**config.mk**
```make
export PLATFORM = asap7
export DESIGN_NAME = multicycle_control
export DESIGN_NICKNAME = d
export VERILOG_FILES = /design/src/rtl/mc_ctrl_pkg.sv /design/src/rtl/mc_ctrl_decode.sv /design/src/rtl/multicycle_control.sv
export SDC_FILE = /design/constraint.sdc
export NUM_CORES = 1
export LEC_CHECK = 0
export ABC_AREA = 0
export BUFFER_PORTS_ARGS = -buffer_cell BUFx4_ASAP7_75t_R
export CAP_MARGIN = 25
export CORE_UTILIZATION = 56
export CORNER = BC
export CTS_CLUSTER_DIAMETER = 5
export DETAILED_ROUTE_END_ITERATION = 6
export PLACE_DENSITY = 0.85
export SLEW_MARGIN = 20
export SYNTH_ARGS = -nofsm -noshare
export SYNTH_HDL_FRONTEND = slang
export SYNTH_SLANG_ARGS = --single-unit
```
**constraint.sdc**
```tcl
# times in ps, capacitances in fF
create_clock -name i_clk -period 260 [get_ports i_clk]
set_input_delay 13 -clock i_clk [delete_from_list [all_inputs] [get_ports i_clk]]
set_output_delay 13 -clock i_clk [all_outputs]
set_load 3 [all_outputs]
```
**src/rtl/mc_ctrl_pkg.sv**
```systemverilog
// mc_ctrl_pkg: shared definitions for the multicycle MIPS-style controller.
// Holds the state codes, the recognised opcodes, the ALUOp / ALUSrcB /
// PCSource encodings, and the bundled datapath-control struct that the
// decoder drives and the top module unpacks onto its ports.
package mc_ctrl_pkg;

  typedef enum logic [3:0] {
    S_FETCH  = 4'd0,
    S_DECODE = 4'd1,
    S_MEMADR = 4'd2,
    S_MEMRD  = 4'd3,
    S_MEMWB  = 4'd4,
    S_MEMWR  = 4'd5,
    S_RTEXE  = 4'd6,
    S_RTWB   = 4'd7,
    S_BRANCH = 4'd8,
    S_JUMP   = 4'd9,
    S_IMMEXE = 4'd10,
    S_IMMWB  = 4'd11
  } state_t;

  localparam logic [5:0] OP_RTYPE = 6'b000000;
  localparam logic [5:0] OP_J     = 6'b000010;
  localparam logic [5:0] OP_BEQ   = 6'b000100;
  localparam logic [5:0] OP_BNE   = 6'b000101;
  localparam logic [5:0] OP_ADDI  = 6'b001000;
  localparam logic [5:0] OP_ANDI  = 6'b001100;
  localparam logic [5:0] OP_LW    = 6'b100011;
  localparam logic [5:0] OP_SW    = 6'b101011;

  localparam logic [1:0] ALUOP_ADD   = 2'b00;
  localparam logic [1:0] ALUOP_SUB   = 2'b01;
  localparam logic [1:0] ALUOP_FUNCT = 2'b10;
  localparam logic [1:0] ALUOP_AND   = 2'b11;

  localparam logic [1:0] SRCB_REG   = 2'b00;
  localparam logic [1:0] SRCB_FOUR  = 2'b01;
  localparam logic [1:0] SRCB_IMM   = 2'b10;
  localparam logic [1:0] SRCB_BROFF = 2'b11;

  localparam logic [1:0] PCSRC_ALU    = 2'b00;
  localparam logic [1:0] PCSRC_ALUOUT = 2'b01;
  localparam logic [1:0] PCSRC_JUMP   = 2'b10;

  typedef struct packed {
    logic       pc_write;
    logic       pc_write_cond;
    logic       bne;
    logic       i_or_d;
    logic       mem_read;
    logic       mem_write;
    logic       mem_to_reg;
    logic       ir_write;
    logic       alu_src_a;
    logic       reg_write;
    logic       reg_dst;
    logic [1:0] pc_source;
    logic [1:0] alu_op;
    logic [1:0] alu_src_b;
    logic       done;
  } ctrl_t;

  // States in which the controller waits on a memory handshake.
  function automatic logic is_wait_state(input state_t s);
    return (s == S_FETCH) || (s == S_MEMRD) || (s == S_MEMWR);
  endfunction

endpackage

```
**src/rtl/mc_ctrl_decode.sv**
```systemverilog
// mc_ctrl_decode: combinational state-to-controls decoder.
// Optional feature: define MC_CTRL_BNE_EN to drive o_Bne from the latched
// opcode in BRANCH; otherwise bne is tied 0.
// Ports:
//   state      in  current FSM state
//   mem_ready  in  memory handshake (gates IRWrite/PCWrite in FETCH, done in MEMWR)
//   opcode     in  opcode latched in DECODE
//   ctrl       out bundled datapath controls plus the done pulse
module mc_ctrl_decode
  import mc_ctrl_pkg::*;
(
  input  state_t     state,
  input  logic       mem_ready,
  input  logic [5:0] opcode,
  output ctrl_t      ctrl
);

  always_comb begin
    // NOTE: every field gets a default before the case so no latch is inferred
    // and unlisted controls are 0 in every state (including codes 12-15).
    ctrl = '0;
    case (state)
      S_FETCH: begin
        ctrl.mem_read  = 1'b1;
        ctrl.alu_src_b = SRCB_FOUR;
        ctrl.alu_op    = ALUOP_ADD;
        ctrl.pc_source = PCSRC_ALU;
        ctrl.ir_write  = mem_ready;
        ctrl.pc_write  = mem_ready;
      end
      S_DECODE: begin
        ctrl.alu_src_b = SRCB_BROFF;
        ctrl.alu_op    = ALUOP_ADD;
      end
      S_MEMADR: begin
        ctrl.alu_src_a = 1'b1;
        ctrl.alu_src_b = SRCB_IMM;
        ctrl.alu_op    = ALUOP_ADD;
      end
      S_MEMRD: begin
        ctrl.mem_read = 1'b1;
        ctrl.i_or_d   = 1'b1;
      end
      S_MEMWB: begin
        ctrl.mem_to_reg = 1'b1;
        ctrl.reg_write  = 1'b1;
        ctrl.done       = 1'b1;
      end
      S_MEMWR: begin
        ctrl.mem_write = 1'b1;
        ctrl.i_or_d    = 1'b1;
        ctrl.done      = mem_ready;
      end
      S_RTEXE: begin
        ctrl.alu_src_a = 1'b1;
        ctrl.alu_src_b = SRCB_REG;
        ctrl.alu_op    = ALUOP_FUNCT;
      end
      S_RTWB: begin
        ctrl.reg_dst   = 1'b1;
        ctrl.reg_write = 1'b1;
        ctrl.done      = 1'b1;
      end
      S_BRANCH: begin
        ctrl.alu_src_a     = 1'b1;
        ctrl.alu_src_b     = SRCB_REG;
        ctrl.alu_op        = ALUOP_SUB;
        ctrl.pc_write_cond = 1'b1;
        ctrl.pc_source     = PCSRC_ALUOUT;
        ctrl.done          = 1'b1;
`ifdef MC_CTRL_BNE_EN
        ctrl.bne           = opcode[0];
`endif
      end
      S_JUMP: begin
        ctrl.pc_write  = 1'b1;
        ctrl.pc_source = PCSRC_JUMP;
        ctrl.done      = 1'b1;
      end
      S_IMMEXE: begin
        ctrl.alu_src_a = 1'b1;
        ctrl.alu_src_b = SRCB_IMM;
        ctrl.alu_op    = (opcode == OP_ANDI) ? ALUOP_AND : ALUOP_ADD;
      end
      S_IMMWB: begin
        ctrl.reg_write = 1'b1;
        ctrl.done      = 1'b1;
      end
      default: ctrl = '0;
    endcase
  end

endmodule

```
**src/rtl/multicycle_control.sv**
```systemverilog
// multicycle_control: multicycle controller top. Holds the state register,
// the opcode latch and the memory-wait watchdog; controls come from
// mc_ctrl_decode. Optional feature macro: MC_CTRL_BNE_EN (bne support).
// Parameter TIMEOUT_CYCLES: wait cycles before abandoning an access; 0 = off.
// Ports:
//   i_clk, i_rst_n   clock, asynchronous active-low reset
//   i_opcode         instruction[31:26]
//   i_mem_ready      memory access completes this cycle
//   o_PCWrite .. o_RegDst, o_PCSource, o_ALUOp, o_ALUSrcB  datapath controls
//   o_state          current state code
//   o_done           instruction-complete pulse
//   o_illegal        unknown-opcode pulse (DECODE)
//   o_mem_timeout    watchdog pulse
module multicycle_control
  import mc_ctrl_pkg::*;
#(
  parameter int unsigned TIMEOUT_CYCLES = 255
) (
  input  logic       i_clk,
  input  logic       i_rst_n,
  input  logic [5:0] i_opcode,
  input  logic       i_mem_ready,
  output logic       o_PCWrite,
  output logic       o_PCWriteCond,
  output logic       o_Bne,
  output logic       o_IorD,
  output logic       o_MemRead,
  output logic       o_MemWrite,
  output logic       o_MemtoReg,
  output logic       o_IRWrite,
  output logic       o_ALUSrcA,
  output logic       o_RegWrite,
  output logic       o_RegDst,
  output logic [1:0] o_PCSource,
  output logic [1:0] o_ALUOp,
  output logic [1:0] o_ALUSrcB,
  output logic [3:0] o_state,
  output logic       o_done,
  output logic       o_illegal,
  output logic       o_mem_timeout
);

  state_t     state_q, state_d;
  logic [5:0] opcode_q;
  logic [7:0] wait_q, wait_d;
  logic       waiting;
  logic       timeout;
  logic       illegal;
  ctrl_t      ctrl;

  // A wait cycle is one spent in a memory state without ready; the timeout
  // fires on the wait cycle that brings the count to the limit, so a ready
  // in that same cycle is not a wait and completes normally.
  always_comb begin
    waiting = is_wait_state(state_q) && !i_mem_ready;
    timeout = (TIMEOUT_CYCLES != 0) && waiting &&
              (({24'd0, wait_q} + 32'd1) == TIMEOUT_CYCLES);
  end

  always_comb begin
    state_d = state_q;
    illegal = 1'b0;
    case (state_q)
      S_FETCH:  if (i_mem_ready) state_d = S_DECODE;
      S_DECODE: begin
        case (i_opcode)
          OP_RTYPE:     state_d = S_RTEXE;
          OP_LW, OP_SW: state_d = S_MEMADR;
          OP_BEQ:       state_d = S_BRANCH;
`ifdef MC_CTRL_BNE_EN
          OP_BNE:       state_d = S_BRANCH;
`endif
          OP_J:             state_d = S_JUMP;
          OP_ADDI, OP_ANDI: state_d = S_IMMEXE;
          default: begin
            illegal = 1'b1;
            state_d = S_FETCH;
          end
        endcase
      end
      S_MEMADR: state_d = (opcode_q == OP_SW) ? S_MEMWR : S_MEMRD;
      S_MEMRD:  if (i_mem_ready) state_d = S_MEMWB;
      S_MEMWR:  if (i_mem_ready) state_d = S_FETCH;
      S_RTEXE:  state_d = S_RTWB;
      S_IMMEXE: state_d = S_IMMWB;
      default:  state_d = S_FETCH;  // write-back/branch/jump and codes 12-15
    endcase
    if (timeout) state_d = S_FETCH;
  end

  // The counter saturates so a disabled watchdog cannot wrap; it also clears
  // on a FETCH timeout, where the state itself does not change.
  always_comb begin
    if ((state_d != state_q) || timeout) wait_d = 8'd0;
    else if (waiting && (wait_q != 8'hFF)) wait_d = wait_q + 8'd1;
    else wait_d = wait_q;
  end

  // NOTE: sequential state uses non-blocking assignments so every register
  // samples the pre-edge values of the combinational logic.
  always_ff @(posedge i_clk or negedge i_rst_n) begin
    if (!i_rst_n) begin
      state_q  <= S_FETCH;
      opcode_q <= 6'd0;
      wait_q   <= 8'd0;
    end else begin
      state_q <= state_d;
      wait_q  <= wait_d;
      if (state_q == S_DECODE) opcode_q <= i_opcode;
    end
  end

  mc_ctrl_decode u_decode (
    .state     (state_q),
    .mem_ready (i_mem_ready),
    .opcode    (opcode_q),
    .ctrl      (ctrl)
  );

  // Write strobes and pulses are held off while reset is asserted, even if
  // memory reports ready during reset.
  assign o_PCWrite     = ctrl.pc_write & i_rst_n;
  assign o_IRWrite     = ctrl.ir_write & i_rst_n;
  assign o_PCWriteCond = ctrl.pc_write_cond;
  assign o_Bne         = ctrl.bne;
  assign o_IorD        = ctrl.i_or_d;
  assign o_MemRead     = ctrl.mem_read;
  assign o_MemWrite    = ctrl.mem_write;
  assign o_MemtoReg    = ctrl.mem_to_reg;
  assign o_ALUSrcA     = ctrl.alu_src_a;
  assign o_RegWrite    = ctrl.reg_write;
  assign o_RegDst      = ctrl.reg_dst;
  assign o_PCSource    = ctrl.pc_source;
  assign o_ALUOp       = ctrl.alu_op;
  assign o_ALUSrcB     = ctrl.alu_src_b;
  assign o_done        = ctrl.done;
  assign o_state       = state_q;
  assign o_illegal     = illegal;
  assign o_mem_timeout = timeout & i_rst_n;

endmodule
```
[Word-level counts from Yosys, hierarchy flattened]
Cells that the tools add are included.
Word-level totals
  RAM bits: 0
  latch bits: 0
  memory bits (read-only): 0
  register bits after elaboration: 18
  bits of input ports: 9
  logic and storage cells: 73
  memories: 0
  output and inout bits: 24
Operators by class
  $add $sub $neg: 2
  bitwise operators: 3
  divide/modulo/power cells: 0
  magnitude comparators: 0
  $mul: 0
  muxes and demuxes: 25
  reduce and logical (&&, ||, !) cells: 18
  shifts and indexed selects: 0
  eq/ne operators: 22
Operators by type and width (count)
  $pmux 4 s7: 1
  $pmux 4 s6: 1
  $pmux 4 s5: 1
  $eq 6x4->1 const B: 3
  $eq 6x6->1 const B: 3
  $eq 4x3->1 const B: 4
  $eq 4x4->1 const B: 4
  $mux 4: 4
  $mux 8: 2
  $mux 1: 11
  $add 8x1->9 const B: 1
  $eq 9x8->1 const B: 1
  $add 8x1->8 const B: 1
  $eq 4x2->1 const B: 2
  $ne 8x8->1 const B: 1
  $reduce_or 2->1: 4
  $reduce_or 7->1: 1
  $eq 6x2->1 const B: 1
  $eq 6x3->1 const B: 1
  $logic_not 6->1: 1
  $reduce_or 5->1: 1
  $eq 4x1->1 const B: 1
  $logic_not 4->1: 1
  $ne 4x4->1: 1
  11 further kinds: 18

[Logic depth before layout (Yosys ltp)]
  depth after elaboration: 9
  depth in mapped cells: 7
  mapped depth without buffers: 6

[By module]
A second synthesis with hierarchy kept.
Unflattened totals
  cells, all modules: 182
  area, all modules: 23.328 µm²
Modules (own cells, without submodules)
  multicycle_control: area each 18.196 µm², sequential area each 6.823 µm², cells each 133, instances 1
  mc_ctrl_decode: area each 5.132 µm², sequential area each 0.000 µm², cells each 49, instances 1

[Worst setup path after synthesis]
No wires, ideal clock.
  kind: register to register
  start: reg state_q[2], in the netlist o_state[2]
  end: reg wait_q[4]
  cell stages (with the launch flop): 8
  period minus slack after synthesis: 218.3 ps
  slack: 41.7 ps
  arrival: 203.7 ps
  buffers on the path: 1
  setup time: 14.6 ps
  data required time: 245.4 ps
  cells stage by stage: DFFASRHQNx1 > BUFx6f > XOR2x2 > OR4x1 > AO21x2 > OR5x1 > XOR2x2 > AND2x4
On the way
  word-level cells in the longest chain between the ends: 9
  elaborated cells on any way between the ends: 21
  those cells by class: 7 x eq/ne; 6 x mux; 8 x reduce/logical
RTL lines
  from (decl): line multicycle_control.sv:43  | state_t state_q, state_d;
  from (signal assigned): line multicycle_control.sv:107  | state_q <= state_d;
  $eq 4x2->1 or $logic_not 4->1 (tied branches): line mc_ctrl_pkg.sv:65, multicycle_control.sv:63
  $logic_or 1x1->1 (2 in a row): line mc_ctrl_pkg.sv:65  | return (s == S_FETCH) || (s == S_MEMRD) || (s == S_MEMWR);
  $logic_and 1x1->1: line multicycle_control.sv:55  | waiting = is_wait_state(state_q) && !i_mem_ready;
  $logic_and 1x1->1: line multicycle_control.sv:56  | timeout = (TIMEOUT_CYCLES != 0) && waiting &&
  $mux 4: line multicycle_control.sv:88  | if (timeout) state_d = S_FETCH;
  $ne 4x4->1: line multicycle_control.sv:94  | if ((state_d != state_q) || timeout) wait_d = 8'd0;
  $logic_or 1x1->1: line multicycle_control.sv:94
  $mux 8 or $reduce_bool 2->1 (tied branches)
  to (signal assigned): line multicycle_control.sv:108  | wait_q <= wait_d;
  to (decl): line multicycle_control.sv:45  | logic [7:0] wait_q, wait_d;
Parallel ways exist; a longest one is shown, timed or not.
A chain may end at the register's enable or synchronous reset.

[Final worst setup path]
  start: reg state_q[2], in the netlist o_state[2]
  end: out o_mem_timeout
On the way
  word-level cells in the longest chain between the ends: 6
  elaborated cells on any way between the ends: 8
  those cells by class: 2 x eq/ne; 1 x bitwise; 5 x reduce/logical
RTL lines
  $eq 4x2->1 or $logic_not 4->1 (tied branches): line mc_ctrl_pkg.sv:65
  $logic_or 1x1->1: line mc_ctrl_pkg.sv:65
  $logic_or 1x1->1 (*): line mc_ctrl_pkg.sv:65
  $logic_and 1x1->1 (*): line multicycle_control.sv:55
  $logic_and 1x1->1 (*): line multicycle_control.sv:56
  $and 1x1->1 (*): line multicycle_control.sv:139  | assign o_mem_timeout = timeout & i_rst_n;
  to (decl): line multicycle_control.sv:40  | output logic o_mem_timeout
Mark *: on every way between the ends. The rest lies on a longest branch, timed or not.

==> reports/results.txt <==
Placed inst area: 27.1 um^2
Sum of negative setup slack: 0 ps
Most numerous cell in the Yosys netlist: AO21x1_ASAP7_75t_R
Vertical extent of the die: 8.32 um
Drt first-iter violations: 57
Worst min path class: input port to register
Number of cells traversed by the worst hold path: 2
Largest fanout on the critical path: 19
Num Clock Sinks: 18
Core box area: 38.9 um^2
Area share of the largest cell type after synthesis: 0.305
R2R Setup Slk: 21 ps
Transition time at the pin with the least slew margin: 60.3 ps
Dominant synthesized flop cell: DFFASRHQNx1_ASAP7_75t_R
Worst Clk Skew: 3.14 ps
Area leader, netlist: DFFASRHQNx1_ASAP7_75t_R
Number of top-level design ports: 33
Die area: 69.2 um^2
Starting density of the core: 0.575
Relative slew slack: 0.812
Capturing element type of the critical path: output pin
Synthesized flop and latch total: 18
Number of pins with negative max-slew slack in the final report: 0
Clk buf depth: 2
Via Count: 1892
Logic depth of the worst register-to-register path: 7
Area Growth Syn to Fin: 24.2%
Routed Antenna Nets: 0
RSZ-0062 raised after global routing: no
First-pass iteration count of the detailed router: 2
Hold path startpoint: i_opcode[0]
Timing-limited maximum frequency: 4120 MHz
Critical path data required time: 247 ps
Switching power summed over all nets: 249 uW
Net switching fraction of the power: 0.421
Most common library cells after synthesis: AO21x1_ASAP7_75t_R, DFFASRHQNx1_ASAP7_75t_R, AND2x2_ASAP7_75t_R, AND3x1_ASAP7_75t_R, INVx1_ASAP7_75t_R
Cell Rows: 23
Worst hold slack after final layout: 0.428 ps
Number of buffers created by CTS: 3
Root buf cell: BUFx2_ASAP7_75t_R
Startpoint type of the worst setup path: register
Category of the most critical setup path: register to output pin
Leakage dissipation: 0.0169 uW
End of the worst register-to-register path: wait_q[4]
Worst-Skew Late Latency: 33 ps
Vias in the first global route: 1736
Sequential element share of the synthesized area: 0.305
Clock tree from TritonCTS: done
Largest cells by area after synthesis: DFFASRHQNx1_ASAP7_75t_R, AO21x1_ASAP7_75t_R, AND2x2_ASAP7_75t_R
Proportion of register bits with asynchronous set or reset after synthesis: 1.00
Post-route minimum period: 243 ps
Final Net Count: 240
Routed via count divided by cell count: 6.86
Final setup violation count: 0
Sequential share of power: 0.243
Internal power: 343 uW
Number of levels in the clock H-tree: 1
Mean instance size in the synthesized netlist: 0.124 um^2
Final estimated routing congestion in global placement: 0.503
Maximum number of pins on one net before global-route repair: 20
Clock network fraction of total power: 0.110
Total power divided by cell area: 21300 nW/um^2
Hold path endpoint: opcode_q[0]
Share of final-layout standard cells stronger than drive strength 1: 0.409
Horiz. Die Dim: 8.32 um
Worst r2r src: o_state[2]
Total Routing Usage GR: 0.0860
Number of buffer cells added on primary ports: 31
Worst setup path startpoint: o_state[2]
Total standard cell area after synthesis: 22.4 um^2
Routed wirelength normalized by instance count: 1.69 um
Ant diodes: 0
Total of warnings raised by yosys: 1
Max-cap check violation count: 0
Placement Setup Slack: 26.7 ps
Share of total power in combinational logic: 0.647
Remaining routing DRC violations: 0
Synth unique cells: 37
Status: finished, final reports clean
Total detailed-routing wirelength: 466 um
Total count of hold-check failures in the final report: 0
Clock slew at the register clock pins of the worst setup and hold paths: 23 ps
Final instance area: 27.8 um^2
First-pass GRT wire length: 767 um
Post-route clock period utilization: 0.934
Total grt overflow: 0
Worst path arrival time: 230 ps
Post-DP HPWL: 375 um
Setup ws final: 17.2 ps
IR Drop Worst-Case VDD: 0.00528 V
CTS resizes: 0
Number of instances in the synthesized netlist: 180
## cell type report
class / instances / area [um^2]
Inverter: 17 / 0.889
Timing Repair Buffer: 41 / 4.05
Tap cell: 46 / 1.34
Sequential cell: 18 / 6.82
Fill cell: 198 / 11.1
Multi-Input combinational cell: 131 / 13.5
Clock buffer: 4 / 0.394
Tie cell: 19 / 0.831
## layout by cell type, fill, tap and decap left out, types with 5 or more instances in the layout
cell,count
BUFx4_ASAP7_75t_R,31
AO21x1_ASAP7_75t_R,20
DFFASRHQNx1_ASAP7_75t_R,18
TIEHIx1_ASAP7_75t_R,18
AND2x2_ASAP7_75t_R,15
AND3x1_ASAP7_75t_R,15
INVx1_ASAP7_75t_R,13
NOR2x1_ASAP7_75t_R,12
OR3x1_ASAP7_75t_R,10
NAND2x1_ASAP7_75t_R,6
OR4x1_ASAP7_75t_R,6
BUFx2_ASAP7_75t_R,6
BUFx3_ASAP7_75t_R,6
XOR2x2_ASAP7_75t_R,5
AND2x4_ASAP7_75t_R,5
## layer usage
layer | vias up | track usage | wire length, um
M1 | 712 | - | -
M7 | - | 0 | 0
M6 | 0 | 0 | 0
M2 | 999 | 0.193 | 159
M5 | 0 | 0.0237 | 18
M4 | 31 | 0.0256 | 49
M3 | 150 | 0.176 | 239
## worst max path at each step
| stage | endpoint | slack (ps) | cells past startpoint |
|---|---|---|---|
| floorplan | wait_q[4] | 42 | 7 |
| global placement | wait_q[4] | 29 | 7 |
| detailed placement | wait_q[3] | 27 | 7 |
| CTS | o_mem_timeout | 8 | 6 |
| global route | o_mem_timeout | 10 | 7 |
| finish | o_mem_timeout | 17 | 7 |
## repair_timing
action / in CTS / in global routing
endpoints found under the setup margin: 0 / 1
setup buffers: 0 / 1
endpoints found under the hold margin: 18 / 1
hold buffers: 2 / 1
## per-stage QoR
step / power, uW / utilization / instances
floorplan: 447 / - / 197
global placement: 523 / 0.697 / 268
detailed placement: 527 / 0.697 / 268
CTS: 592 / 0.711 / 274
global route: 611 / 0.715 / 276
finish: 592 / 0.715 / 276
## flip-flops by register name (all words and copies together), names as in the netlist
name,count
opcode_q,6
o_state,4
wait_q,8
## worst max-delay path, stage by stage, from the launching register on
cell and delay (ps):
DFFASRHQNx1_ASAP7_75t_R 45, BUFx6f_ASAP7_75t_R 21, INVx3_ASAP7_75t_R 13, OR5x1_ASAP7_75t_R 37, AND2x2_ASAP7_75t_R 19, OR4x1_ASAP7_75t_R 29
NOR2x1_ASAP7_75t_R 8, BUFx4_ASAP7_75t_R 20
## logic make-up (layout without fill, tap and decap cells)
group / after synthesis / count (layout) / share of synthesized area
flops: 18 / 18 / 0.305
simple gates: 85 / 85 / 0.362
xor+xnor: 5 / 5 / 0.0358
buf+inv: 29 / 62 / 0.0893
compound gates: 40 / 40 / 0.199
fa+ha+maj: 1 / 1 / 0.00586
other cells: 2 / 19 / 0.00391
## power groups by stage
| stage | sequential (uW) | combinational [uW] | clock [uW] |
|---|---|---|---|
| after floorplan | 141 | 306 | 0 |
| after global routing | 146 | 396 | 68.1 |
| after CTS | 144 | 382 | 65.8 |
| final | 144 | 383 | 65.3 |
| after global placement | 146 | 377 | 0 |
| after detailed placement | 147 | 380 | 0 |
No activity file was read; power rests on OpenSTA's default activity.
